The PDK used here is IHP SG13G2 with a modified .lib file: the timing, capacitance and power values were changed, while the .lef, .gds and wire RC files are unchanged. All results below are for the modified .lib, and differ from what the original PDK gives.

## config.mk

```make
export PLATFORM = ihp-sg13g2
export DESIGN_NAME = stream_test_sequencer
export DESIGN_NICKNAME = d
export VERILOG_FILES = /design/src/rtl/stream_test_sequencer.sv
export SDC_FILE = /design/constraint.sdc
export NUM_CORES = 1
export LEC_CHECK = 0
export ABC_AREA = 1
export CAP_MARGIN = 20
export CORE_ASPECT_RATIO = 1.75
export CORE_UTILIZATION = 25
export CTS_CLUSTER_DIAMETER = 30
export DETAILED_ROUTE_END_ITERATION = 16
export DONT_BUFFER_PORTS = 1
export LIB_FILES = /design/modified/sg13g2_stdcell_typ_1p20V_25C.lib
export PLACE_DENSITY = 0.49
export SYNTH_ARGS = -nofsm -noshare
export SYNTH_HDL_FRONTEND = slang
export SYNTH_SLANG_ARGS = --single-unit
```

## constraint.sdc

```tcl
create_clock -name clk -period 1.66 [get_ports clk]
set_input_delay 0.332 -clock clk [delete_from_list [all_inputs] [get_ports clk]]
set_output_delay 0.332 -clock clk [all_outputs]
set_load 0.005 [all_outputs]
```

## src/rtl/stream_test_sequencer.sv

```systemverilog
// Repeats captures on the stream test sink and sums the sink's per-packet counts
// into run totals; supports inter-packet gap, per-packet timeout and abort.
//
// state   | meaning
// --------+--------------------------------------------------------------
// S_IDLE  | after reset, waiting for run
// S_START | one-cycle sink_start pulse
// S_RUN   | sink capturing; wait for sink_idle or timeout
// S_GAP   | idle cycles between packet completion and the next start
// S_DONE  | results held until the next accepted run
module stream_test_sequencer #(
  parameter int CNT_W = 16
) (
  input  logic             clk,
  input  logic             resetn,
  input  logic             run,
  input  logic             abort,
  input  logic [CNT_W-1:0] cfg_packets,
  input  logic [CNT_W-1:0] cfg_gap,
  input  logic [31:0]      cfg_timeout,
  output logic             sink_start,
  input  logic             sink_idle,
  input  logic [31:0]      sink_beats,
  input  logic [31:0]      sink_misses,
  input  logic [31:0]      sink_errors,
  output logic             busy,
  output logic             done,
  output logic             timed_out,
  output logic             aborted,
  output logic [CNT_W-1:0] packets_done,
  output logic [CNT_W-1:0] bad_packets,
  output logic [31:0]      total_beats,
  output logic [31:0]      total_misses,
  output logic [31:0]      total_errors
);

  typedef enum logic [2:0] {S_IDLE, S_START, S_RUN, S_GAP, S_DONE} state_t;

  state_t           state, state_nxt;
  logic [CNT_W-1:0] pkts_r, gap_r, gap_cnt, packets_inc;
  logic [31:0]      timeout_r, run_cnt;
  logic             accept, complete, tmo_hit, abort_hit;

  function automatic logic [31:0] sat_add(input logic [31:0] a, input logic [31:0] b);
    logic [32:0] s;
    s = {1'b0, a} + {1'b0, b};
    return s[32] ? 32'hFFFF_FFFF : s[31:0];
  endfunction

  assign packets_inc = packets_done + 1'b1;
  assign busy = (state == S_START) || (state == S_RUN) || (state == S_GAP);
  assign done = (state == S_DONE);

  always_ff @(posedge clk or negedge resetn) begin
    if (!resetn) begin
      state      <= S_IDLE;
      sink_start <= 1'b0;
    end else begin
      state      <= state_nxt;
      sink_start <= (state_nxt == S_START);
    end
  end

  always_comb begin
    state_nxt = state;
    accept    = 1'b0;
    complete  = 1'b0;
    tmo_hit   = 1'b0;
    abort_hit = 1'b0;
    case (state)
      S_IDLE, S_DONE: begin
        if (run) begin
          accept    = 1'b1;
          state_nxt = S_START;
        end
      end
      S_START: begin
        if (abort) begin
          abort_hit = 1'b1;
          state_nxt = S_DONE;
        end else begin
          state_nxt = S_RUN;
        end
      end
      S_RUN: begin
        if (abort) begin
          abort_hit = 1'b1;
          state_nxt = S_DONE;
        end else if (sink_idle) begin
          complete = 1'b1;
          if ((pkts_r != '0) && (packets_inc == pkts_r)) state_nxt = S_DONE;
          else if (gap_r == '0)                          state_nxt = S_START;
          else                                           state_nxt = S_GAP;
        end else if ((timeout_r != 32'd0) && (run_cnt == timeout_r - 32'd1)) begin
          // run_cnt counts elapsed RUN cycles before this one
          tmo_hit   = 1'b1;
          state_nxt = S_DONE;
        end
      end
      S_GAP: begin
        if (abort) begin
          abort_hit = 1'b1;
          state_nxt = S_DONE;
        end else if (gap_cnt == '0) begin
          state_nxt = S_START;
        end
      end
      default: state_nxt = S_IDLE;
    endcase
  end

  always_ff @(posedge clk or negedge resetn) begin
    if (!resetn) begin
      pkts_r       <= '0;
      gap_r        <= '0;
      timeout_r    <= '0;
      gap_cnt      <= '0;
      run_cnt      <= '0;
      packets_done <= '0;
      bad_packets  <= '0;
      total_beats  <= '0;
      total_misses <= '0;
      total_errors <= '0;
      timed_out    <= 1'b0;
      aborted      <= 1'b0;
    end else begin
      if (accept) begin
        pkts_r       <= cfg_packets;
        gap_r        <= cfg_gap;
        timeout_r    <= cfg_timeout;
        packets_done <= '0;
        bad_packets  <= '0;
        total_beats  <= '0;
        total_misses <= '0;
        total_errors <= '0;
        timed_out    <= 1'b0;
        aborted      <= 1'b0;
      end
      if (state == S_START) run_cnt <= '0;
      else if (state == S_RUN) run_cnt <= run_cnt + 32'd1;
      if (complete) begin
        total_beats  <= sat_add(total_beats, sink_beats);
        total_misses <= sat_add(total_misses, sink_misses);
        total_errors <= sat_add(total_errors, sink_errors);
        packets_done <= packets_inc;
        if (sink_errors != 32'd0) bad_packets <= bad_packets + 1'b1;
        gap_cnt <= gap_r - 1'b1;
      end else if ((state == S_GAP) && (gap_cnt != '0)) begin
        gap_cnt <= gap_cnt - 1'b1;
      end
      if (tmo_hit)   timed_out <= 1'b1;
      if (abort_hit) aborted   <= 1'b1;
    end
  end

endmodule

```

## ihp-sg13g2_excerpts/config.mk

```make
# Excerpt of ihp-sg13g2/config.mk
# The design's config.mk overrides what is set with ?=.
export DONT_USE_CELLS += \
sg13g2_lgcp_1 \
sg13g2_sighold \
sg13g2_slgcp_1 \
sg13g2_dfrbp_2
export CORE_MARGIN ?= 17.5
export PLACE_DENSITY ?= 0.65
export MIN_ROUTING_LAYER    ?= Metal2
export MAX_ROUTING_LAYER    ?= Metal5
```

## ihp-sg13g2_excerpts/tech.lef

```lef
# Excerpt of ihp-sg13g2/lef/sg13g2_tech.lef
LAYER Metal2
  TYPE ROUTING ;
  DIRECTION VERTICAL ;
  PITCH 0.48 ;
  WIDTH 0.20 ;
END Metal2
LAYER Metal3
  TYPE ROUTING ;
  DIRECTION HORIZONTAL ;
  PITCH 0.42 ;
  WIDTH 0.20 ;
END Metal3
LAYER Metal4
  TYPE ROUTING ;
  DIRECTION VERTICAL ;
  PITCH 0.48 ;
  WIDTH 0.20 ;
END Metal4
LAYER Metal5
  TYPE ROUTING ;
  DIRECTION HORIZONTAL ;
  PITCH 0.42 ;
  WIDTH 0.20 ;
END Metal5
# Excerpt of ihp-sg13g2/lef/sg13g2_stdcell.lef
SITE CoreSite
  CLASS CORE ;
  SIZE 0.48 BY 3.78 ;
END CoreSite
```

## ihp-sg13g2_excerpts/setRC.tcl

```tcl
# Excerpt of ihp-sg13g2/setRC.tcl
# Resistance in kohm and capacitance in pF, per um of wire. Final timing uses extracted values instead.
set_layer_rc -layer Metal2 -resistance 2.53519E-03 -capacitance 1.69121E-04
set_layer_rc -layer Metal3 -resistance 1.54329E-03 -capacitance 1.82832E-04
set_layer_rc -layer Metal4 -resistance 6.31424E-04 -capacitance 1.66454E-04
set_layer_rc -layer Metal5 -resistance 6.84051E-04 -capacitance 8.57431E-05
set_wire_rc -signal -resistance 2.07259E-03 -capacitance 1.73072E-04
set_wire_rc -clock -resistance 2.48603E-03 -capacitance 1.44812E-04
```

## ihp-sg13g2_excerpts/modified/cells.lib

```liberty
/* Modified .lib (not the original IHP SG13G2 values) */
/* An excerpt, not the whole library; the values are the modified ones that the flow read. It holds,
   for a selection of cell families, the type with the most instances after synthesis (run 1). It
   also covers part of the worst setup path after layout (run 1). Some of that path's arcs have
   their delay table, with only the index points near the path's slews and loads. Of an arc's
   conditions, only those that set its delay on the path are kept. Further tables are examples, with
   their first few index points only. Other cells, attributes and tables are omitted. */
/* /design/modified/sg13g2_stdcell_typ_1p20V_25C.lib (modified) */
library (sg13g2_stdcell_typ_1p20V_25C) {
  delay_model : table_lookup;
  capacitive_load_unit (1,pf);
  leakage_power_unit : "1pW";
  time_unit : "1ns";
  voltage_unit : "1V";
  nom_voltage : 1.2;
  power_lut_template (POWER_7x7ds1) {
    variable_1 : input_transition_time;
    variable_2 : total_output_net_capacitance;
  }
  lu_table_template (TIMING_DELAY_7x7ds1) {
    variable_1 : input_net_transition;
    variable_2 : total_output_net_capacitance;
  }
  power_lut_template (passive_POWER_7x1ds1) {
    variable_1 : input_transition_time;
  }
  cell (sg13g2_a21oi_1) {
    area : 9.072;
    cell_leakage_power : 262.152;
    pin (Y) {
      direction : "output";
      function : "!((A1*A2)+B1)";
      timing () {
        related_pin : "B1";
        timing_sense : negative_unate;
        timing_type : combinational;
        when : "(A1 * !A2)";
        cell_fall (TIMING_DELAY_7x7ds1) {
          index_1 ("0.0186, 0.0966");
          index_2 ("0.001, 0.0234, 0.039");
          values ( \
            "0.017141, 0.0572519, 0.0839916", \
            "0.0339173, 0.0928027, 0.121877" \
          );
        }
      }
    }
    pin (A1) {
      direction : "input";
      capacitance : 0.0029235;
    }
    pin (A2) {
      direction : "input";
      capacitance : 0.00295801;
    }
    pin (B1) {
      direction : "input";
      capacitance : 0.00279194;
    }
  }
  cell (sg13g2_and2_1) {
    area : 9.072;
    cell_leakage_power : 216.048;
    pin (X) {
      direction : "output";
      function : "(A*B)";
      timing () {
        related_pin : "A";
        timing_sense : positive_unate;
        timing_type : combinational;
        cell_rise (TIMING_DELAY_7x7ds1) {
          index_1 ("0.0186, 0.0966, 0.174");
          index_2 ("0.001, 0.0234");
          values ( \
            "0.0609937, 0.124275", \
            "0.0906082, 0.154785", \
            "0.110042, 0.174979" \
          );
        }
      }
    }
    pin (A) {
      direction : "input";
      capacitance : 0.00294937;
    }
    pin (B) {
      direction : "input";
      capacitance : 0.0029419;
    }
  }
  cell (sg13g2_buf_1) {
    area : 7.2576;
    cell_leakage_power : 242.697;
    pin (X) {
      direction : "output";
      function : "A";
      timing () {
        related_pin : "A";
        timing_sense : positive_unate;
        timing_type : combinational;
        cell_rise (TIMING_DELAY_7x7ds1) {
          index_1 ("0.0186, 0.0966, 0.174");
          index_2 ("0.001, 0.0234, 0.039");
          values ( \
            "0.0283295, 0.0657295, 0.0905679", \
            "0.0472954, 0.08506, 0.109939", \
            "0.0591592, 0.097344, 0.122176" \
          );
        }
      }
    }
    pin (A) {
      direction : "input";
      capacitance : 0.00242183;
    }
  }
  cell (sg13g2_dfrbpq_1) {
    area : 48.9888;
    cell_leakage_power : 622.83;
    pin (Q) {
      direction : "output";
      function : "IQ";
      timing () {
        related_pin : "CLK";
        timing_sense : non_unate;
        timing_type : rising_edge;
        cell_rise (TIMING_DELAY_7x7ds1) {
          index_1 ("0.0186, 0.0966");
          index_2 ("0.0234, 0.039, 0.0648");
          values ( \
            "0.11964, 0.143031, 0.181841", \
            "0.140239, 0.163692, 0.202309" \
          );
        }
      }
    }
    pin (CLK) {
      direction : "input";
      capacitance : 0.00301895;
      internal_power () {
        rise_power (passive_POWER_7x1ds1) {
          index_1 ("0.0186, 0.0966");
          values ( \
            "0.00983165, 0.00948784" \
          );
        }
      }
    }
    pin (D) {
      direction : "input";
      capacitance : 0.00154739;
    }
    pin (RESET_B) {
      direction : "input";
      capacitance : 0.00554446;
    }
    ff (IQ,IQN) {
      clear : "RESET_B'";
      clocked_on : "CLK";
      next_state : "D";
    }
  }
  cell (sg13g2_inv_1) {
    area : 5.4432;
    cell_leakage_power : 152.468;
    pin (Y) {
      direction : "output";
      function : "!(A)";
    }
    pin (A) {
      direction : "input";
      capacitance : 0.00272408;
    }
  }
  cell (sg13g2_inv_2) {
    area : 7.2576;
    pin (Y) {
      direction : "output";
      function : "!(A)";
      timing () {
        related_pin : "A";
        timing_sense : negative_unate;
        timing_type : combinational;
        cell_fall (TIMING_DELAY_7x7ds1) {
          index_1 ("0.0186, 0.0966, 0.174");
          index_2 ("0.001, 0.0468");
          values ( \
            "0.0131501, 0.0544668", \
            "0.0260058, 0.0891092", \
            "0.0326513, 0.114904" \
          );
        }
      }
    }
    pin (A) {
      direction : "input";
      capacitance : 0.00539114;
    }
  }
  cell (sg13g2_mux2_1) {
    area : 18.144;
    cell_leakage_power : 268.51;
    pin (X) {
      direction : "output";
      function : "(!S*A0)+(S*A1)";
      timing () {
        related_pin : "A0";
        timing_sense : positive_unate;
        timing_type : combinational;
        cell_rise (TIMING_DELAY_7x7ds1) {
          index_1 ("0.0186, 0.0966, 0.174");
          index_2 ("0.001, 0.0234");
          values ( \
            "0.0388812, 0.0736365", \
            "0.056359, 0.091278", \
            "0.0682525, 0.103611" \
          );
        }
      }
    }
    pin (A0) {
      direction : "input";
      capacitance : 0.00347569;
    }
    pin (A1) {
      direction : "input";
      capacitance : 0.00360576;
    }
    pin (S) {
      direction : "input";
      capacitance : 0.00631289;
    }
  }
  cell (sg13g2_nand2_1) {
    area : 7.2576;
    cell_leakage_power : 155.992;
    pin (Y) {
      direction : "output";
      function : "!(A*B)";
      internal_power () {
        related_pin : "B";
        rise_power (POWER_7x7ds1) {
          index_1 ("0.0186, 0.0966");
          index_2 ("0.001, 0.0234");
          values ( \
            "0.00120843, 0.00129983", \
            "0.00111393, 0.0012155" \
          );
        }
      }
    }
    pin (A) {
      direction : "input";
      capacitance : 0.00271277;
    }
    pin (B) {
      direction : "input";
      capacitance : 0.00279943;
    }
  }
  cell (sg13g2_nand2b_2) {
    area : 14.5152;
    pin (Y) {
      direction : "output";
      function : "!(!A_N*B)";
      timing () {
        related_pin : "B";
        timing_sense : negative_unate;
        timing_type : combinational;
        cell_fall (TIMING_DELAY_7x7ds1) {
          index_1 ("0.0186, 0.0966");
          index_2 ("0.001, 0.0468");
          values ( \
            "0.0148481, 0.0697118", \
            "0.0262161, 0.092003" \
          );
        }
      }
    }
    pin (A_N) {
      direction : "input";
      capacitance : 0.0020677;
    }
    pin (B) {
      direction : "input";
      capacitance : 0.00527872;
    }
  }
  cell (sg13g2_nor2_1) {
    area : 7.2576;
    cell_leakage_power : 98.679;
    pin (Y) {
      direction : "output";
      function : "!(A+B)";
      timing () {
        related_pin : "B";
        timing_sense : negative_unate;
        timing_type : combinational;
        cell_fall (TIMING_DELAY_7x7ds1) {
          index_1 ("0.0186, 0.0966, 0.174");
          index_2 ("0.001, 0.0234, 0.039");
          values ( \
            "0.0131632, 0.0442444, 0.0649266", \
            "0.0259179, 0.0718686, 0.0943146", \
            "0.0327262, 0.0924942, 0.118913" \
          );
        }
      }
    }
    pin (A) {
      direction : "input";
      capacitance : 0.00316231;
    }
    pin (B) {
      direction : "input";
      capacitance : 0.00303582;
    }
  }
  cell (sg13g2_o21ai_1) {
    area : 9.072;
    cell_leakage_power : 246.948;
    pin (Y) {
      direction : "output";
      function : "!((A1+A2)*B1)";
      timing () {
        related_pin : "A1";
        timing_sense : negative_unate;
        timing_type : combinational;
        cell_rise (TIMING_DELAY_7x7ds1) {
          index_1 ("0.0186, 0.0966, 0.174");
          index_2 ("0.001, 0.0234, 0.039");
          values ( \
            "0.0494627, 0.165484, 0.244928", \
            "0.0705577, 0.189464, 0.269117", \
            "0.0842742, 0.209986, 0.289931" \
          );
        }
      }
    }
    pin (A1) {
      direction : "input";
      capacitance : 0.0030344;
    }
    pin (A2) {
      direction : "input";
      capacitance : 0.00300654;
    }
    pin (B1) {
      direction : "input";
      capacitance : 0.00288867;
    }
  }
  cell (sg13g2_or2_1) {
    area : 9.072;
    cell_leakage_power : 260.812;
    pin (X) {
      direction : "output";
      function : "(A+B)";
      timing () {
        related_pin : "A";
        timing_sense : positive_unate;
        timing_type : combinational;
        cell_rise (TIMING_DELAY_7x7ds1) {
          index_1 ("0.0186, 0.0966");
          index_2 ("0.001, 0.0234, 0.039");
          values ( \
            "0.0281833, 0.0611705, 0.082887", \
            "0.0467652, 0.080014, 0.101757" \
          );
        }
      }
    }
    pin (A) {
      direction : "input";
      capacitance : 0.00313531;
    }
    pin (B) {
      direction : "input";
      capacitance : 0.00291734;
    }
  }
  cell (sg13g2_xnor2_1) {
    area : 14.5152;
    cell_leakage_power : 350.581;
    pin (Y) {
      direction : "output";
      function : "!(A^B)";
      timing () {
        related_pin : "A";
        timing_sense : non_unate;
        timing_type : combinational;
        cell_rise (TIMING_DELAY_7x7ds1) {
          index_1 ("0.0186, 0.0966, 0.174");
          index_2 ("0.001, 0.0234, 0.039");
          values ( \
            "0.0315497, 0.108121, 0.160281", \
            "0.0475239, 0.126778, 0.17915", \
            "0.0574474, 0.142893, 0.195717" \
          );
        }
      }
      internal_power () {
        related_pin : "B";
        rise_power (POWER_7x7ds1) {
          index_1 ("0.0186, 0.0966");
          index_2 ("0.001, 0.0234");
          values ( \
            "0.00668191, 0.00665414", \
            "0.00639867, 0.0065311" \
          );
        }
      }
    }
    pin (A) {
      direction : "input";
      capacitance : 0.00635262;
    }
    pin (B) {
      direction : "input";
      capacitance : 0.00574979;
    }
  }
}
```

Results with the modified .lib:
# ---- Word-level counts from Yosys, hierarchy flattened
# Index checks and enable logic that the tools add are counted.
dict set report totals {
  register_bits 246
  inputBits 165
  output_inout_bits 133
}
dict set report classes {
  n_addsub 9
  eq_ne 7
  muxes 40
  n_reduce_logical 19
}
# op n
set op_table {}
lappend op_table {{2-to-1 mux 32 bit} 9}
lappend op_table {{2-to-1 mux 16 bit} 7}
lappend op_table {{adder 32 x 32 -> 33 bit} 3}
lappend op_table {{nonzero test 32 bit} 2}
lappend op_table {{adder 16 x 1 -> 16 bit (second input constant)} 2}
lappend op_table {{adder 32 x 1 -> 32 bit (second input constant)} 1}
lappend op_table {{equality test 32 bit} 1}
lappend op_table {{zero test 16 bit} 2}
lappend op_table {{nonzero test 16 bit} 2}
lappend op_table {{subtractor 16 x 1 -> 16 bit (second input constant)} 2}
lappend op_table {{subtractor 32 x 1 -> 32 bit (second input constant)} 1}
lappend op_table {{2-to-1 mux 3 bit} 8}
lappend op_table {{equality test 16 bit} 1}
lappend op_table {{2-to-1 mux 1 bit} 14}
lappend op_table {{one-hot mux 3 bit (4 select lines)} 1}
lappend op_table {{nonzero test 2 bit} 5}
lappend op_table {{equality test 3 x 1 -> 1 bit (second input constant)} 2}
lappend op_table {{equality test 3 x 2 -> 1 bit (second input constant)} 2}
lappend op_table {{equality test 3 bit (second input constant)} 1}
lappend op_table {{logical AND 1 bit} 3}
lappend op_table {{zero test 3 bit} 1}
lappend op_table {{OR reduction 3 bit} 1}
lappend op_table {{logical OR 1 bit} 2}
lappend op_table {{2-to-1 mux 2 bit} 1}
lappend op_table {{OR reduction 2 bit} 1}

# ---- Logic depth before layout (Yosys ltp)
# Gate-level depths: netlist (run 1).
dict set report logic_depth {
  depth_word 8
  mapped_depth 38
  mapped_depth_nobuf 36
}

# ---- Worst setup path before layout (run 1)
# No wires, ideal clock.
dict set report synth_timing {
  path_kind {input-to-reg}
  from {input port sink_misses[0]}
  to {register total_misses[19]}
  arrival_ps 1363
  t_required_ps 1599
  setup_slack_ps 236
  stages 36
  cell_sequence {nand2_1 > o21ai_1 > nand2_1 > nand3_1 > nand3_1 > nand2b_1 > nand3_1 > nand2_1 > nand3_1 > nand2_1 > nand3_1 > nand2_1 > nand2_1 > nand2_1 > nand2_1 > nand2_1 > nand2_1 > nand2_1 > nand2_1 > nand2_1 > nand2_1 > nand2_1 > nand2_1 > nand2_1 > nand2_1 > nand2_1 > nand2_1 > nand2_1 > nand2_1 > nand2_1 > nand3_1 > buf_1 > buf_1 > nand3_1 > nand2_1 > nand2_1}
}
dict set report synth_between {
  elab_chain_len 3
}
# element line_no
set synth_lines {}
lappend synth_lines {{from (decl)} 24} ;# input logic [31:0] sink_misses,
lappend synth_lines {{adder 32 x 32 -> 33 bit} 46} ;# s = {1'b0, a} + {1'b0, b};
lappend synth_lines {{2-to-1 mux 32 bit} 47} ;# return s[32] ? 32'hFFFF_FFFF : s[31:0];
lappend synth_lines {{2-to-1 mux 32 bit} 141} ;# if (complete) begin
lappend synth_lines {{to (signal assigned)} 143} ;# total_misses <= sat_add(total_misses, sink_misses);
lappend synth_lines {{to (decl)} 33} ;# output logic [31:0] total_misses,
# No other way between the ends.
# A chain may end at the register's enable or synchronous reset.

# ---- Worst setup path after layout (run 1)
dict set report layout_timing {
  from {register packets_done[2]}
  to {register sink_start}
}
dict set report layout_between {
  elab_chain_len 8
}
# element line_no
set layout_lines {}
lappend layout_lines {{from (decl)} 30} ;# output logic [CNT_W-1:0] packets_done,
lappend layout_lines {{from (signal assigned)} 145} ;# packets_done <= packets_inc;
lappend layout_lines {{adder 16 x 1 -> 16 bit} 50} ;# assign packets_inc = packets_done + 1'b1;
lappend layout_lines {{equality test 16 bit} 91} ;# if ((pkts_r != '0) && (packets_inc == pkts_r)) state_nxt = S_DONE;
lappend layout_lines {{logical AND 1 bit} 91}
lappend layout_lines {{2-to-1 mux 3 bit} 91}
lappend layout_lines {{2-to-1 mux 3 bit} 89} ;# end else if (sink_idle) begin
lappend layout_lines {{2-to-1 mux 3 bit} 86} ;# if (abort) begin
lappend layout_lines {{one-hot mux 3 bit (4 select lines)} 70} ;# case (state)
lappend layout_lines {{equality test 3 x 1 -> 1 bit} 60} ;# sink_start <= (state_nxt == S_START);
lappend layout_lines {{to (signal assigned)} 60}
lappend layout_lines {{to (decl)} 21} ;# output logic sink_start,
# No other way between the ends.

# ---- The excerpt's cells in the synthesized netlist (run 1)
# cell_type n area_um2
set synth_cells_by_type {}
lappend synth_cells_by_type {nand2_1 827 6002.0}
lappend synth_cells_by_type {dfrbpq_1 246 12051.2}
lappend synth_cells_by_type {inv_1 219 1192.1}
lappend synth_cells_by_type {nor2_1 156 1132.2}
lappend synth_cells_by_type {o21ai_1 122 1106.8}
lappend synth_cells_by_type {xnor2_1 92 1335.4}
lappend synth_cells_by_type {a21oi_1 78 707.6}
lappend synth_cells_by_type {or2_1 64 580.6}
lappend synth_cells_by_type {buf_1 54 391.9}
lappend synth_cells_by_type {mux2_1 45 816.5}
lappend synth_cells_by_type {inv_2 22 159.7}
lappend synth_cells_by_type {and2_1 4 36.3}
lappend synth_cells_by_type {nand2b_2 3 43.5}
lappend synth_cells_by_type {{other types (21)} 388 4321.8}
lappend synth_cells_by_type {total 2320 29877.6}

# ---- Cell delays on the worst setup path of the routed design (run 1)
# With extracted wires. A load is pins plus wire; the timer also models wire resistance, so a delay can differ from the table's value at that load.
dict set report layout_launch {
  path_kind {reg-to-reg}
  launch_clk_at_ns 0.1737
}
# cell_type pins edge_in_out input_wire_delay_ns input_slew_ns fanout output_load_pF arc_delay_ns
set layout_arcs {}
lappend layout_arcs {dfrbpq_1 {CLK -> Q} {rise -> rise} 0.0000 0.0115 3 0.0240 0.1184}
lappend layout_arcs {inv_2 {A -> Y} {rise -> fall} 0.0003 0.0558 2 0.0154 0.0355}
lappend layout_arcs {nor2_2 {A -> Y} {fall -> rise} 0.0002 0.0266 2 0.0120 0.0448}
lappend layout_arcs {inv_1 {A -> Y} {rise -> fall} 0.0001 0.0414 1 0.0062 0.0300}
lappend layout_arcs {nor2_2 {B -> Y} {fall -> rise} 0.0000 0.0217 2 0.0114 0.0383}
lappend layout_arcs {inv_1 {A -> Y} {rise -> fall} 0.0001 0.0378 1 0.0063 0.0293}
lappend layout_arcs {nor2_2 {B -> Y} {fall -> rise} 0.0000 0.0215 2 0.0111 0.0377}
lappend layout_arcs {inv_1 {A -> Y} {rise -> fall} 0.0001 0.0369 1 0.0040 0.0246}
lappend layout_arcs {nor2_1 {B -> Y} {fall -> rise} 0.0000 0.0165 2 0.0121 0.0600}
lappend layout_arcs {inv_1 {A -> Y} {rise -> fall} 0.0001 0.0680 1 0.0063 0.0369}
lappend layout_arcs {nor2_2 {B -> Y} {fall -> rise} 0.0000 0.0256 2 0.0119 0.0400}
lappend layout_arcs {inv_1 {A -> Y} {rise -> fall} 0.0001 0.0392 1 0.0062 0.0294}
lappend layout_arcs {{[9 not listed]} n/a n/a n/a n/a n/a n/a n/a}
lappend layout_arcs {inv_1 {A -> Y} {fall -> rise} 0.0000 0.0263 3 0.0113 0.0404}
lappend layout_arcs {nor2_1 {B -> Y} {rise -> fall} 0.0001 0.0406 1 0.0057 0.0242}
lappend layout_arcs {nor4_1 {B -> Y} {fall -> rise} 0.0001 0.0194 1 0.0043 0.0900}
lappend layout_arcs {nand4_1 {B -> Y} {rise -> fall} 0.0000 0.0788 1 0.0185 0.1260}
lappend layout_arcs {nand2_2 {A -> Y} {fall -> rise} 0.0006 0.1244 3 0.0184 0.0431}
lappend layout_arcs {a21oi_1 {B1 -> Y} {rise -> fall} 0.0001 0.0344 1 0.0041 0.0267}
lappend layout_arcs {nand2b_2 {A_N -> Y} {fall -> fall} 0.0000 0.0530 1 0.0065 0.0613}
lappend layout_arcs {nand2_2 {A -> Y} {fall -> rise} 0.0001 0.0190 1 0.0059 0.0149}
lappend layout_arcs {nand2b_2 {B -> Y} {rise -> fall} 0.0000 0.0203 1 0.0057 0.0207}
lappend layout_arcs {nand2_2 {A -> Y} {fall -> rise} 0.0000 0.0176 2 0.0102 0.0180}
lappend layout_arcs {nand2_2 {A -> Y} {rise -> fall} 0.0001 0.0192 1 0.0058 0.0208}
lappend layout_arcs {inv_2 {A -> Y} {fall -> rise} 0.0000 0.0158 1 0.0041 0.0165}
dict set report layout_path_end {
  arrival_ns 1.6199
  t_required_ns 1.7719
  setup_slack_ns 0.1520
}

Results with the modified .lib:
==> reports/qor.yml, run 1 <==
yosys:
  synth-main-ff-cell: "dfrbpq_1"
  ys_types: 34
  netlist_top_cells_area: "dfrbpq_1 40%, nand2_1 20%, xnor2_1 4.5%"
  synth_nets: 2485
  ys_seq_area_share_pct: 40.34
  yosysMostFrequentCell: "nand2_1"
  synth.avg_cell_area_sq_um: 12.88
  synth_top_area_share_pct: 40.34
  ys_seq_elements: 246
  ys_top_cells_by_count: "827 x nand2_1, 246 x dfrbpq_1, 219 x inv_1, 156 x nor2_1, 122 x o21ai_1"
  synth_area_leader_cell: "dfrbpq_1"
  yosysWarnings: 1
  synth_area_sq_um: 29880
  synthCells: 2320
sta:
  tightest_slew_ns: 0.4299
  finClkSkew_ns: 0.01019
  drv_fanout: 1
  period_needed_ns: 1.508
  worst_slack_ns: 0.1520
  tns_ns: 0
  fmax_ghz: 0.6631
  slew_headroom_pct: 82.85
  setup_violations: 0
  rsz0062_at_grt: "no"
  final_max_slew_viol_count: 0
  hold_viol: 0
  period_share_pct: 90.84
global_route:
  grtUsageTotal_pct: 6.612
  grt_max_degree: 247
  antenna_found_initial: 0
  gr-total-overflow: 0
  grt_pass1_vias: 14297
  grt_pass1_wl_um: 109000
cts:
  numClockSinks: 246
  tritoncts: "built"
  cts-hold-fix-buffers: 0
  clk_latency_ns: 0.18
  htree_levels: 4
  clk_pin_slew_worst_paths_ns: 0.01
  cts_root_buffer: "buf_16"
  clockBufferDepth: 3
  cts_buffers: 84
critical_path:
  critPathSlowestCell: "nand4_1"
  crit_arrival_ns: 1.62
  end_kind: "flip-flop"
  path_max_fanout: 3
  slowest_delay_ns: 0.13
  cp-start-kind: "flip-flop"
  cp.required_ns: 1.77
  critical_path_class: "reg -> reg"
die:
  initial_core_util_pct: 25.27
  tap_cells: 0
  dieArea_sq_um: 145900
  dieHeight_um: 492.3
  ioPinCount: 298
  rows: 120
  core_sq_um: 118200
  die_w_um: 296.3
detailed_routing:
  metal4_length_um: 1561
  wl_metal2_um: 41480
  drc_errors: 0
  route.metal3.wl_um: 31150
  drt-pass1-iter-count: 5
  ant_nets: 0
  num_vias: 14549
  wl_um: 74190
  drtIter0Drc: 747
  viasPerCell: 5.787
  wl_per_cell_um: 29.51
power_and_ir_drop:
  switching_share_pct: 28.20
  power_switching_mw: 6.989
  vdd_drop_max_uv: 18580
  intPower_mw: 17.79
  p_per_area_nw_per_um2: 701.0
  comb_power_share_pct: 17.7
  clkPwrFrac_pct: 42.2
  p_seq_share_pct: 40.1
  leakage_nw: 7697
run_status:
  violations: "max-fanout violations"
  status: "finished, violations left"
worst_hold_path:
  hold_path_class: "reg -> reg"
cells_and_area:
  final-seq-area_sq_um: 12060
  num-nets-final: 2623
  multi_input_area_sq_um: 15650
  syn_to_final_growth_pct: 18.35
  drive_gt1_share_pct: 10.50
  num_antenna_cells: 0
  fillers: 7983
placed_design:
  place_ws_ns: -0.003407
  dpl.hpwl_um: 60080
  place.gp.congestion: 0.5542
  portBuffers: 0
run:
  drv_cap: 0
## cells by family after synthesis
| family | share of synthesized area [%] |
|---|---|
| AOI/OAI and AO/OA | 6.862 |
| xor gates and xnor gates | 7.336 |
| buffers and inverters | 7.391 |
| DFF | 40.34 |
| muxes | 2.733 |
| and+or+nand+nor | 35.34 |
## power by group through the flow
stage	sequential, mW	combinational [mW]	clock (mW)
after CTS	10.0	4.43	10.6
after detailed placement	10.0	4.39	0
after global routing	10.2	5.03	10.9
after floorplan	9.52	3.39	0
after global placement	10.0	4.35	0
final	9.94	4.38	10.5
## final timing paths
| kind | start | endpoint | slack [ns] | depth (start not counted) |
|---|---|---|---|---|
| hold reg to reg | total_errors[1] | total_errors[1] | 0.17 | 2 |
| setup / recovery | packets_done[2] | sink_start | 0.15 | 32 |
| setup reg to reg | packets_done[2] | sink_start | 0.15 | 32 |
| hold / removal | total_errors[1] | total_errors[1] | 0.17 | 2 |
| min in group asynchronous | resetn | timeout_r[4] | 0.22 | 0 |
| max in group asynchronous | resetn | total_beats[14] | 1.16 | 0 |
## sequential cells by signal, summed over array words and instances, names as in the netlist
| signal | flops |
|---|---|
| run_cnt | 32 |
| timeout_r | 32 |
| total_beats | 32 |
| total_errors | 32 |
| total_misses | 32 |
| bad_packets | 16 |
| gap_cnt | 16 |
| gap_r | 16 |
| packets_done | 16 |
| pkts_r | 16 |
| state | 3 |
| aborted | 1 |
| sink_start | 1 |
| timed_out | 1 |
## stage by stage
step                      cell area (sq um)  power [mW]  util (%)  hold WS, ns  instances
after floorplan                       29880       12.91         -       0.1480       2320
after global placement                30180       14.36     25.53       0.1644       2370
after detailed placement              30180       14.42     25.53       0.1655       2370
after CTS                             35300       25.00     29.86       0.1429       2512
after global routing                  35360       26.07     29.91       0.1333       2514
final                                 35360       24.79     29.91       0.1659       2514
## cells in the final DEF, fill, tap and decap left out, drive strengths merged
cell type | synthesis | layout
and3 | 1 | 1
o21ai | 122 | 122
a22oi | 3 | 3
xor2 | 59 | 59
or2 | 64 | 64
dfrbpq | 246 | 246
inv | 248 | 262
nor2b | 23 | 23
nand2b | 34 | 34
mux2 | 45 | 45
xnor2 | 92 | 92
a21o | 16 | 16
and2 | 4 | 4
nor3 | 24 | 24
nand4 | 12 | 12
nand3b | 8 | 8
a21oi | 78 | 78
nand2 | 854 | 854
nor4 | 23 | 23
nor2 | 178 | 178
and4 | 1 | 1
nand3 | 105 | 105
buf | 80 | 260
## layer usage
| layer | global-route usage [%] | part of all wire (%) |
|---|---|---|
| Metal4 | 0 | 2.1 |
| Metal3 | 9.993 | 42 |
| Metal2 | 17.16 | 56 |
| Metal5 | 0 | 0 |
## layout make-up
| cell class | count | area share, % |
|---|---|---|
| clock buffer | 128 | 14.18 |
| clock inverter | 14 | 0.3079 |
| inverter | 248 | 4.043 |
| multi-input combinational | 1746 | 44.27 |
| sequential | 246 | 34.10 |
| timing repair buffer | 132 | 3.099 |
## worst max-delay path, delay by kind of cell (launching register included)
kind,cells,cell delay (ns)
XOR/XNOR,1,0.05
flip-flops,1,0.12
AO/OA/AOI/OAI,1,0.03
AND/OR/NAND/NOR,21,0.96
buffers and inverters,9,0.28
## timing repair
action | CTS | global route
setup endpoints to repair | 0 | 12
setup buffers | 0 | 2
gates resized for setup | 0 | 11
(Power assumes the default switching activity.)
==> run 2: changes to the inputs <==
--- a/config.mk
+++ b/config.mk
@@ -8,12 +8,12 @@
 export ABC_AREA = 1
 export CAP_MARGIN = 20
 export CORE_ASPECT_RATIO = 1.75
-export CORE_UTILIZATION = 25
-export CTS_CLUSTER_DIAMETER = 30
+export CORE_UTILIZATION = 55
+export CTS_CLUSTER_DIAMETER = 80
 export DETAILED_ROUTE_END_ITERATION = 16
 export DONT_BUFFER_PORTS = 1
 export LIB_FILES = /design/modified/sg13g2_stdcell_typ_1p20V_25C.lib
-export PLACE_DENSITY = 0.49
+export PLACE_DENSITY = 0.83
 export SYNTH_ARGS = -nofsm -noshare
 export SYNTH_HDL_FRONTEND = slang
 export SYNTH_SLANG_ARGS = --single-unit
Results with the modified .lib:
==> reports/qor.yml, run 2 (same netlist as run 1, synthesis figures left out) <==
cells_and_area:
  fillers: 2804  # was 7983
  num-nets-final: 2555  # was 2623
  num_antenna_cells: 0  # unchanged
  drive_gt1_share_pct: 6.569  # was 10.50%
  syn_to_final_growth_pct: 6.522  # was 18.35%
  final_area_sq_um: 31830  # was 35360 sq um
  fin_cells: 2390  # was 2514
  final_cell_mix: "825 x nand2_1, 246 x dfrbpq_1, 218 x inv_1, 151 x nor2_1, 122 x o21ai_1"  # was 826 x nand2_1, 243 x dfrbpq_1, 218 x inv_1, 152 x nor2_1, 122 x o21ai_1
  final_common_cell: "nand2_1"  # unchanged
global_route:
  grt_pass1_vias: 13473  # was 14297
  antenna_found_initial: 0  # unchanged
  grt_max_degree: 247  # unchanged
  grt_pass1_wl_um: 96700  # was 109000 um
  gr-total-overflow: 0  # unchanged
  grtUsageTotal_pct: 11.53  # was 6.612%
die:
  initial_core_util_pct: 55.55  # was 25.27%
  die_w_um: 211.2  # was 296.3 um
  dieHeight_um: 343.3  # was 492.3 um
  dieArea_sq_um: 72510  # was 145900 sq um
  ioPinCount: 298  # unchanged
  rows: 81  # was 120
  tap_cells: 0  # unchanged
  core_sq_um: 53790  # was 118200 sq um
critical_path:
  path_max_fanout: 4  # was 3
  critPathSlowestCell: "dfrbpq_1"  # was nand4_1
  critical_path_class: "reg -> reg"  # unchanged
  slowest_delay_ns: 0.11  # was 0.13 ns
  crit_end: "sink_start"  # unchanged
  end_kind: "flip-flop"  # unchanged
  cp-start-kind: "flip-flop"  # unchanged
  cp.depth: 36  # was 32
  cp-startpoint: "timeout_r[1]"  # was packets_done[2]
  cp.required_ns: 1.74  # was 1.77 ns
  worstReg2RegEnd: "sink_start"  # unchanged
  cp_top_family: "simple AND/OR/NAND/NOR gates"  # unchanged
  path_buf_inv: 6  # was 9
  cp_common_cell: "nand2_2"
  crit_arrival_ns: 1.68  # was 1.62 ns
  r2r_setup_slack_ns: 0.06  # was 0.15 ns
  r2r-start: "timeout_r[1]"  # was packets_done[2]
  r2r_cells: 36  # was 32
run_status:
  status: "completed"  # was finished, violations left
detailed_routing:
  metal4_length_um: 4445  # was 1561 um
  ant_nets: 0  # unchanged
  drc_errors: 0  # unchanged
  drt-pass1-iter-count: 5  # unchanged
  wl_um: 64290  # was 74190 um
  route.metal3.wl_um: 26430  # was 31150 um
  drtIter0Drc: 1137  # was 747
  viasPerCell: 6.193  # was 5.787
  wl_per_cell_um: 26.90  # was 29.51 um
  top_layer_used: "Metal5"  # was Metal4
  wl_metal2_um: 33340  # was 41480 um
  num_vias: 14802  # was 14549
cts:
  clk_latency_ns: 0.14  # was 0.18 ns
  cts_buffers: 40  # was 84
  cts_root_buffer: "buf_16"  # unchanged
  numClockSinks: 246  # unchanged
  tritoncts: "built"  # unchanged
  htree_levels: 3  # was 4
  clockBufferDepth: 3  # unchanged
  clk_pin_slew_worst_paths_ns: 0.01  # about the same
placed_design:
  portBuffers: 0  # unchanged
  placed_cell_area_sq_um: 29810  # was 30180 sq um
  place.gp.congestion: 0.5489  # was 0.5542
  dp.cells: 2335  # was 2370
  dpl.hpwl_um: 51240  # was 60080 um
sta:
  setup_violations: 0  # unchanged
  final_max_slew_viol_count: 0  # unchanged
  period_needed_ns: 1.602  # was 1.508 ns
  hold_viol: 0  # unchanged
  tns_ns: 0  # unchanged
  slew_headroom_pct: 86.33  # was 82.85%
  drv_fanout: 0  # was 1
  finClkSkew_ns: 0.003845  # was 0.01019 ns
  period_share_pct: 96.48  # was 90.84%
  fmax_ghz: 0.6244  # was 0.6631 GHz
  tightest_slew_ns: 0.3428  # was 0.4299 ns
power_and_ir_drop:
  clkPwrFrac_pct: 24.8  # was 42.2%
  vdd_drop_max_uv: 9850  # was 18580 uV
  power_switching_mw: 5.621  # was 6.989 mW
  p_per_area_nw_per_um2: 592.6  # was 701.0 nW/um^2
  switching_share_pct: 29.80  # was 28.20%
  p_seq_share_pct: 52.5  # was 40.1%
  comb_power_share_pct: 22.8  # was 17.7%
  leakage_nw: 2305  # was 7697 nW
  intPower_mw: 13.24  # was 17.79 mW
run:
  drv_cap: 0  # unchanged
worst_hold_path:
  hold_path_class: "reg -> reg"  # unchanged
[run 2: cell types whose count changed in the layout (fill, tap and decap cells not counted), moves of 5 or more]
| cell | change |
|---|---|
| buf_16 | -60 |
| buf_1 | -19 |
| buf_4 | -5 |
| buf_8 | -17 |
| inv_2 | -11 |
| buf_2 | -10 |
[run 2: final cells by class]
type / instances / area, sq um / area share (%)
sequential: 246 / 12050 / 37.87
inverter: 248 / 1430 / 4.492
clock buffer: 41 / 1860 / 5.843
timing repair buffer: 108 / 827.4 / 2.600
multi-input combinational: 1746 / 15650 / 49.18
clock inverter: 1 / 7.258 / 0.02280
[run 2: power groups by stage]
stage	Combinational, mW	Clock [mW]	Sequential (mW)
after detailed placement	4.18	0	9.93
after floorplan	3.39	0	9.52
after global placement	4.03	0	9.89
after CTS	4.24	4.69	9.91
final	4.30	4.67	9.89
after global routing	4.85	4.92	10.0
[run 2: how the worst min path moves through the flow]
stage,start,endpoint,slack [ns],depth (start not counted)
2_1_floorplan,timed_out,timed_out,0.15,2
3_3_place_gp,total_beats[31],total_beats[31],0.16,2
3_5_place_dp,run_cnt[18],run_cnt[18],0.16,2
4_1_cts,run_cnt[18],run_cnt[18],0.17,2
5_1_grt,gap_r[9],gap_r[9],0.18,1
6_report,run_cnt[18],run_cnt[18],0.17,2
[run 2: routing by layer]
metal	up-vias	GRT usage (%)
Metal1	7571	-
Metal2	6567	30.73
Metal3	654	16.22
Metal4	10	0.8841
Metal5	-	0
[run 2: stage by stage]
step / hold WS (ns) / power (mW) / setup WS (ns) / utilization (%)
after floorplan: 0.1480 / 12.91 / 0.2358 / -
after global placement: 0.1628 / 13.92 / 0.06998 / 55.42
after detailed placement: 0.1648 / 14.12 / 0.01871 / 55.42
after CTS: 0.1668 / 18.84 / 0.01114 / 58.89
after global routing: 0.1753 / 19.81 / -0.07100 / 59.17
final: 0.1673 / 18.86 / 0.05836 / 59.17
[run 2: worst reg2reg max path: cells and delay by family, from the launching register on]
| family | cells | stage delay (ns) |
|---|---|---|
| buffers and inverters | 6 | 0.21 |
| DFF | 1 | 0.11 |
| and+or+nand+nor | 30 | 1.21 |
[run 2: repair_timing]
action,in CTS,in global routing
setup buffers,0,13
endpoints found under the setup margin,0,5
resized for setup,0,10
hold buffers,0,0
==> run 3: changes to the inputs <==
--- a/config.mk
+++ b/config.mk
@@ -13,7 +13,7 @@
 export DETAILED_ROUTE_END_ITERATION = 16
 export DONT_BUFFER_PORTS = 1
 export LIB_FILES = /design/modified/sg13g2_stdcell_typ_1p20V_25C.lib
-export PLACE_DENSITY = 0.83
+export PLACE_DENSITY = 0.78
 export SYNTH_ARGS = -nofsm -noshare
 export SYNTH_HDL_FRONTEND = slang
 export SYNTH_SLANG_ARGS = --single-unit
Results with the modified .lib:
==> reports/qor.yml, run 3 (same netlist as run 1, synthesis figures left out) <==
global_route:
  gr-total-overflow: 0  # unchanged
  grt_pass1_wl_um: 94900  # was 96700 um
  grt_pass1_vias: 13496  # was 13473
  grtUsageTotal_pct: 11.22  # was 11.53%
  antenna_found_initial: 0  # unchanged
  grt_max_degree: 247  # unchanged
die:
  rows: 81  # unchanged
  ioPinCount: 298  # unchanged
  dieArea_sq_um: 72510  # unchanged
  core_sq_um: 53790  # unchanged
  die_w_um: 211.2  # unchanged
  initial_core_util_pct: 55.55  # unchanged
  tap_cells: 0  # unchanged
  dieHeight_um: 343.3  # unchanged
detailed_routing:
  drc_errors: 0  # unchanged
  wl_metal2_um: 32860  # was 33340 um
  drtIter0Drc: 1074  # was 1137
  wl_per_cell_um: 26.07  # was 26.90 um
  route.metal3.wl_um: 26280  # was 26430 um
  ant_nets: 0  # unchanged
  wl_um: 62390  # was 64290 um
  viasPerCell: 6.094  # was 6.193
  num_vias: 14582  # was 14802
  drt-pass1-iter-count: 5  # unchanged
  metal4_length_um: 3214  # was 4445 um
placed_design:
  place.gp.congestion: 0.5429  # was 0.5489
  portBuffers: 0  # unchanged
  place_ws_ns: -0.009157  # was 0.01871 ns
  dpl.hpwl_um: 50070  # was 51240 um
  dp.cells: 2335  # unchanged
cells_and_area:
  num-nets-final: 2558  # was 2555
  final_cell_mix: "823 x nand2_1, 243 x dfrbpq_1, 217 x inv_1, 151 x nor2_1, 122 x o21ai_1"  # was 825 x nand2_1, 246 x dfrbpq_1, 218 x inv_1, 151 x nor2_1, 122 x o21ai_1
  fin_cells: 2393  # was 2390
  num_antenna_cells: 0  # unchanged
  final-seq-area_sq_um: 12060  # was 12050 sq um
  syn_to_final_growth_pct: 6.717  # was 6.522%
  fillers: 2873  # was 2804
  multi_input_area_sq_um: 15660  # was 15650 sq um
  drive_gt1_share_pct: 6.937  # was 6.569%
  final_common_cell: "nand2_1"  # unchanged
sta:
  tightest_slew_ns: 0.4037  # was 0.3428 ns
  drv_fanout: 0  # unchanged
  slew_headroom_pct: 83.90  # was 86.33%
  finClkSkew_ns: 0.004891  # was 0.003845 ns
  final_max_slew_viol_count: 0  # unchanged
  holdWs_ns: 0.1656  # was 0.1673 ns
  fmax_ghz: 0.6427  # was 0.6244 GHz
  worst_slack_ns: 0.1041  # was 0.05836 ns
  hold_viol: 0  # unchanged
  period_needed_ns: 1.556  # was 1.602 ns
  period_share_pct: 93.73  # was 96.48%
  setup_violations: 0  # unchanged
cts:
  cts-hold-fix-buffers: 0  # unchanged
  cts_root_buffer: "buf_16"  # unchanged
  cts_buffers: 40  # unchanged
  numClockSinks: 246  # unchanged
  tritoncts: "built"  # unchanged
  clk_latency_ns: 0.14  # about the same
  htree_levels: 3  # unchanged
  clockBufferDepth: 3  # unchanged
  clk_pin_slew_worst_paths_ns: 0.01  # about the same
critical_path:
  cp_common_cell: "nand2_2"  # unchanged
  slowest_delay_ns: 0.10  # was 0.11 ns
  worstReg2RegEnd: "sink_start"  # unchanged
  cp-start-kind: "flip-flop"  # unchanged
  end_kind: "flip-flop"  # unchanged
  critPathSlowestCell: "dfrbpq_2"  # was dfrbpq_1
  r2r-start: "timeout_r[1]"  # unchanged
  critical_path_class: "reg -> reg"  # unchanged
  r2r_setup_slack_ns: 0.10  # was 0.06 ns
  cp.required_ns: 1.74  # about the same
  path_max_fanout: 4  # unchanged
  r2r_cells: 33  # was 36
  crit_arrival_ns: 1.63  # was 1.68 ns
power_and_ir_drop:
  p_per_area_nw_per_um2: 588.0  # was 592.6 nW/um^2
  vdd_drop_max_uv: 12460  # was 9850 uV
  leakage_nw: 2277  # was 2305 nW
  power_mw: 18.75  # was 18.86 mW
worst_hold_path:
  min_to: "total_errors[11]"  # was run_cnt[18]
  hold_path_class: "reg -> reg"  # unchanged
  min_from: "total_errors[11]"  # was run_cnt[18]
  holdPathStages: 2  # unchanged
run_status:
  status: "completed"  # unchanged
run:
  drv_cap: 0  # unchanged
-- run 3: what timing repair did --
item                       in CTS  in global routing
setup endpoints to repair       1                  6
pin swaps                       1                 13
gates resized for setup         2                 15
setup buffers                   0                 16
cloned                          0                  0
-- run 3: stage by stage --
step           util, %  setup TNS, ns  cell area, sq um
2_1_floorplan        -              0             29880
3_3_place_gp     55.48              0             29840
3_5_place_dp     55.48       -0.07405             29840
4_1_cts          58.96              0             31720
5_1_grt          59.28       -0.07969             31880
6_report         59.28              0             31880
-- run 3: how the worst max path moves through the flow --
stage	from	to	slack, ns	cells past startpoint
after detailed placement	sink_beats[0]	total_beats[28]	-0.009	37
after floorplan	sink_misses[0]	total_misses[19]	0.24	36
after global placement	sink_beats[0]	total_beats[26]	0.02	37
after global routing	timeout_r[1]	sink_start	-0.05	33
after CTS	timeout_r[1]	sink_start	0.008	30
final	timeout_r[1]	sink_start	0.10	33
-- run 3: final cells by class --
| type | count | share of cell area [%] |
|---|---|---|
| clock inverter | 1 | 0.02276 |
| inverter | 248 | 4.490 |
| sequential | 246 | 37.81 |
| timing repair buffer | 111 | 2.731 |
| multi-input combinational | 1746 | 49.11 |
| clock buffer | 41 | 5.833 |
-- run 3: report_power, final --
group	internal (mW)	total, mW	switching [mW]
logic	1.60	4.26	2.66
clock network	2.71	4.60	1.89
registers	8.94	9.88	0.943
total	13.2	18.7	5.50
-- run 3: metal layers --
layer	GRT usage, %	up-vias	share of wire, %
Metal1	-	7592	-
Metal2	29.43	6466	53
Metal3	16.59	520	42
Metal4	0.2866	4	5.2
Metal5	0	-	0.054
-- run 3: worst max-delay path: cells and delay by family (launching register included) --
kind	cells	cell delay [ns]
flip-flops	1	0.10
AND/OR/NAND/NOR	28	1.22
buffers and inverters	5	0.18
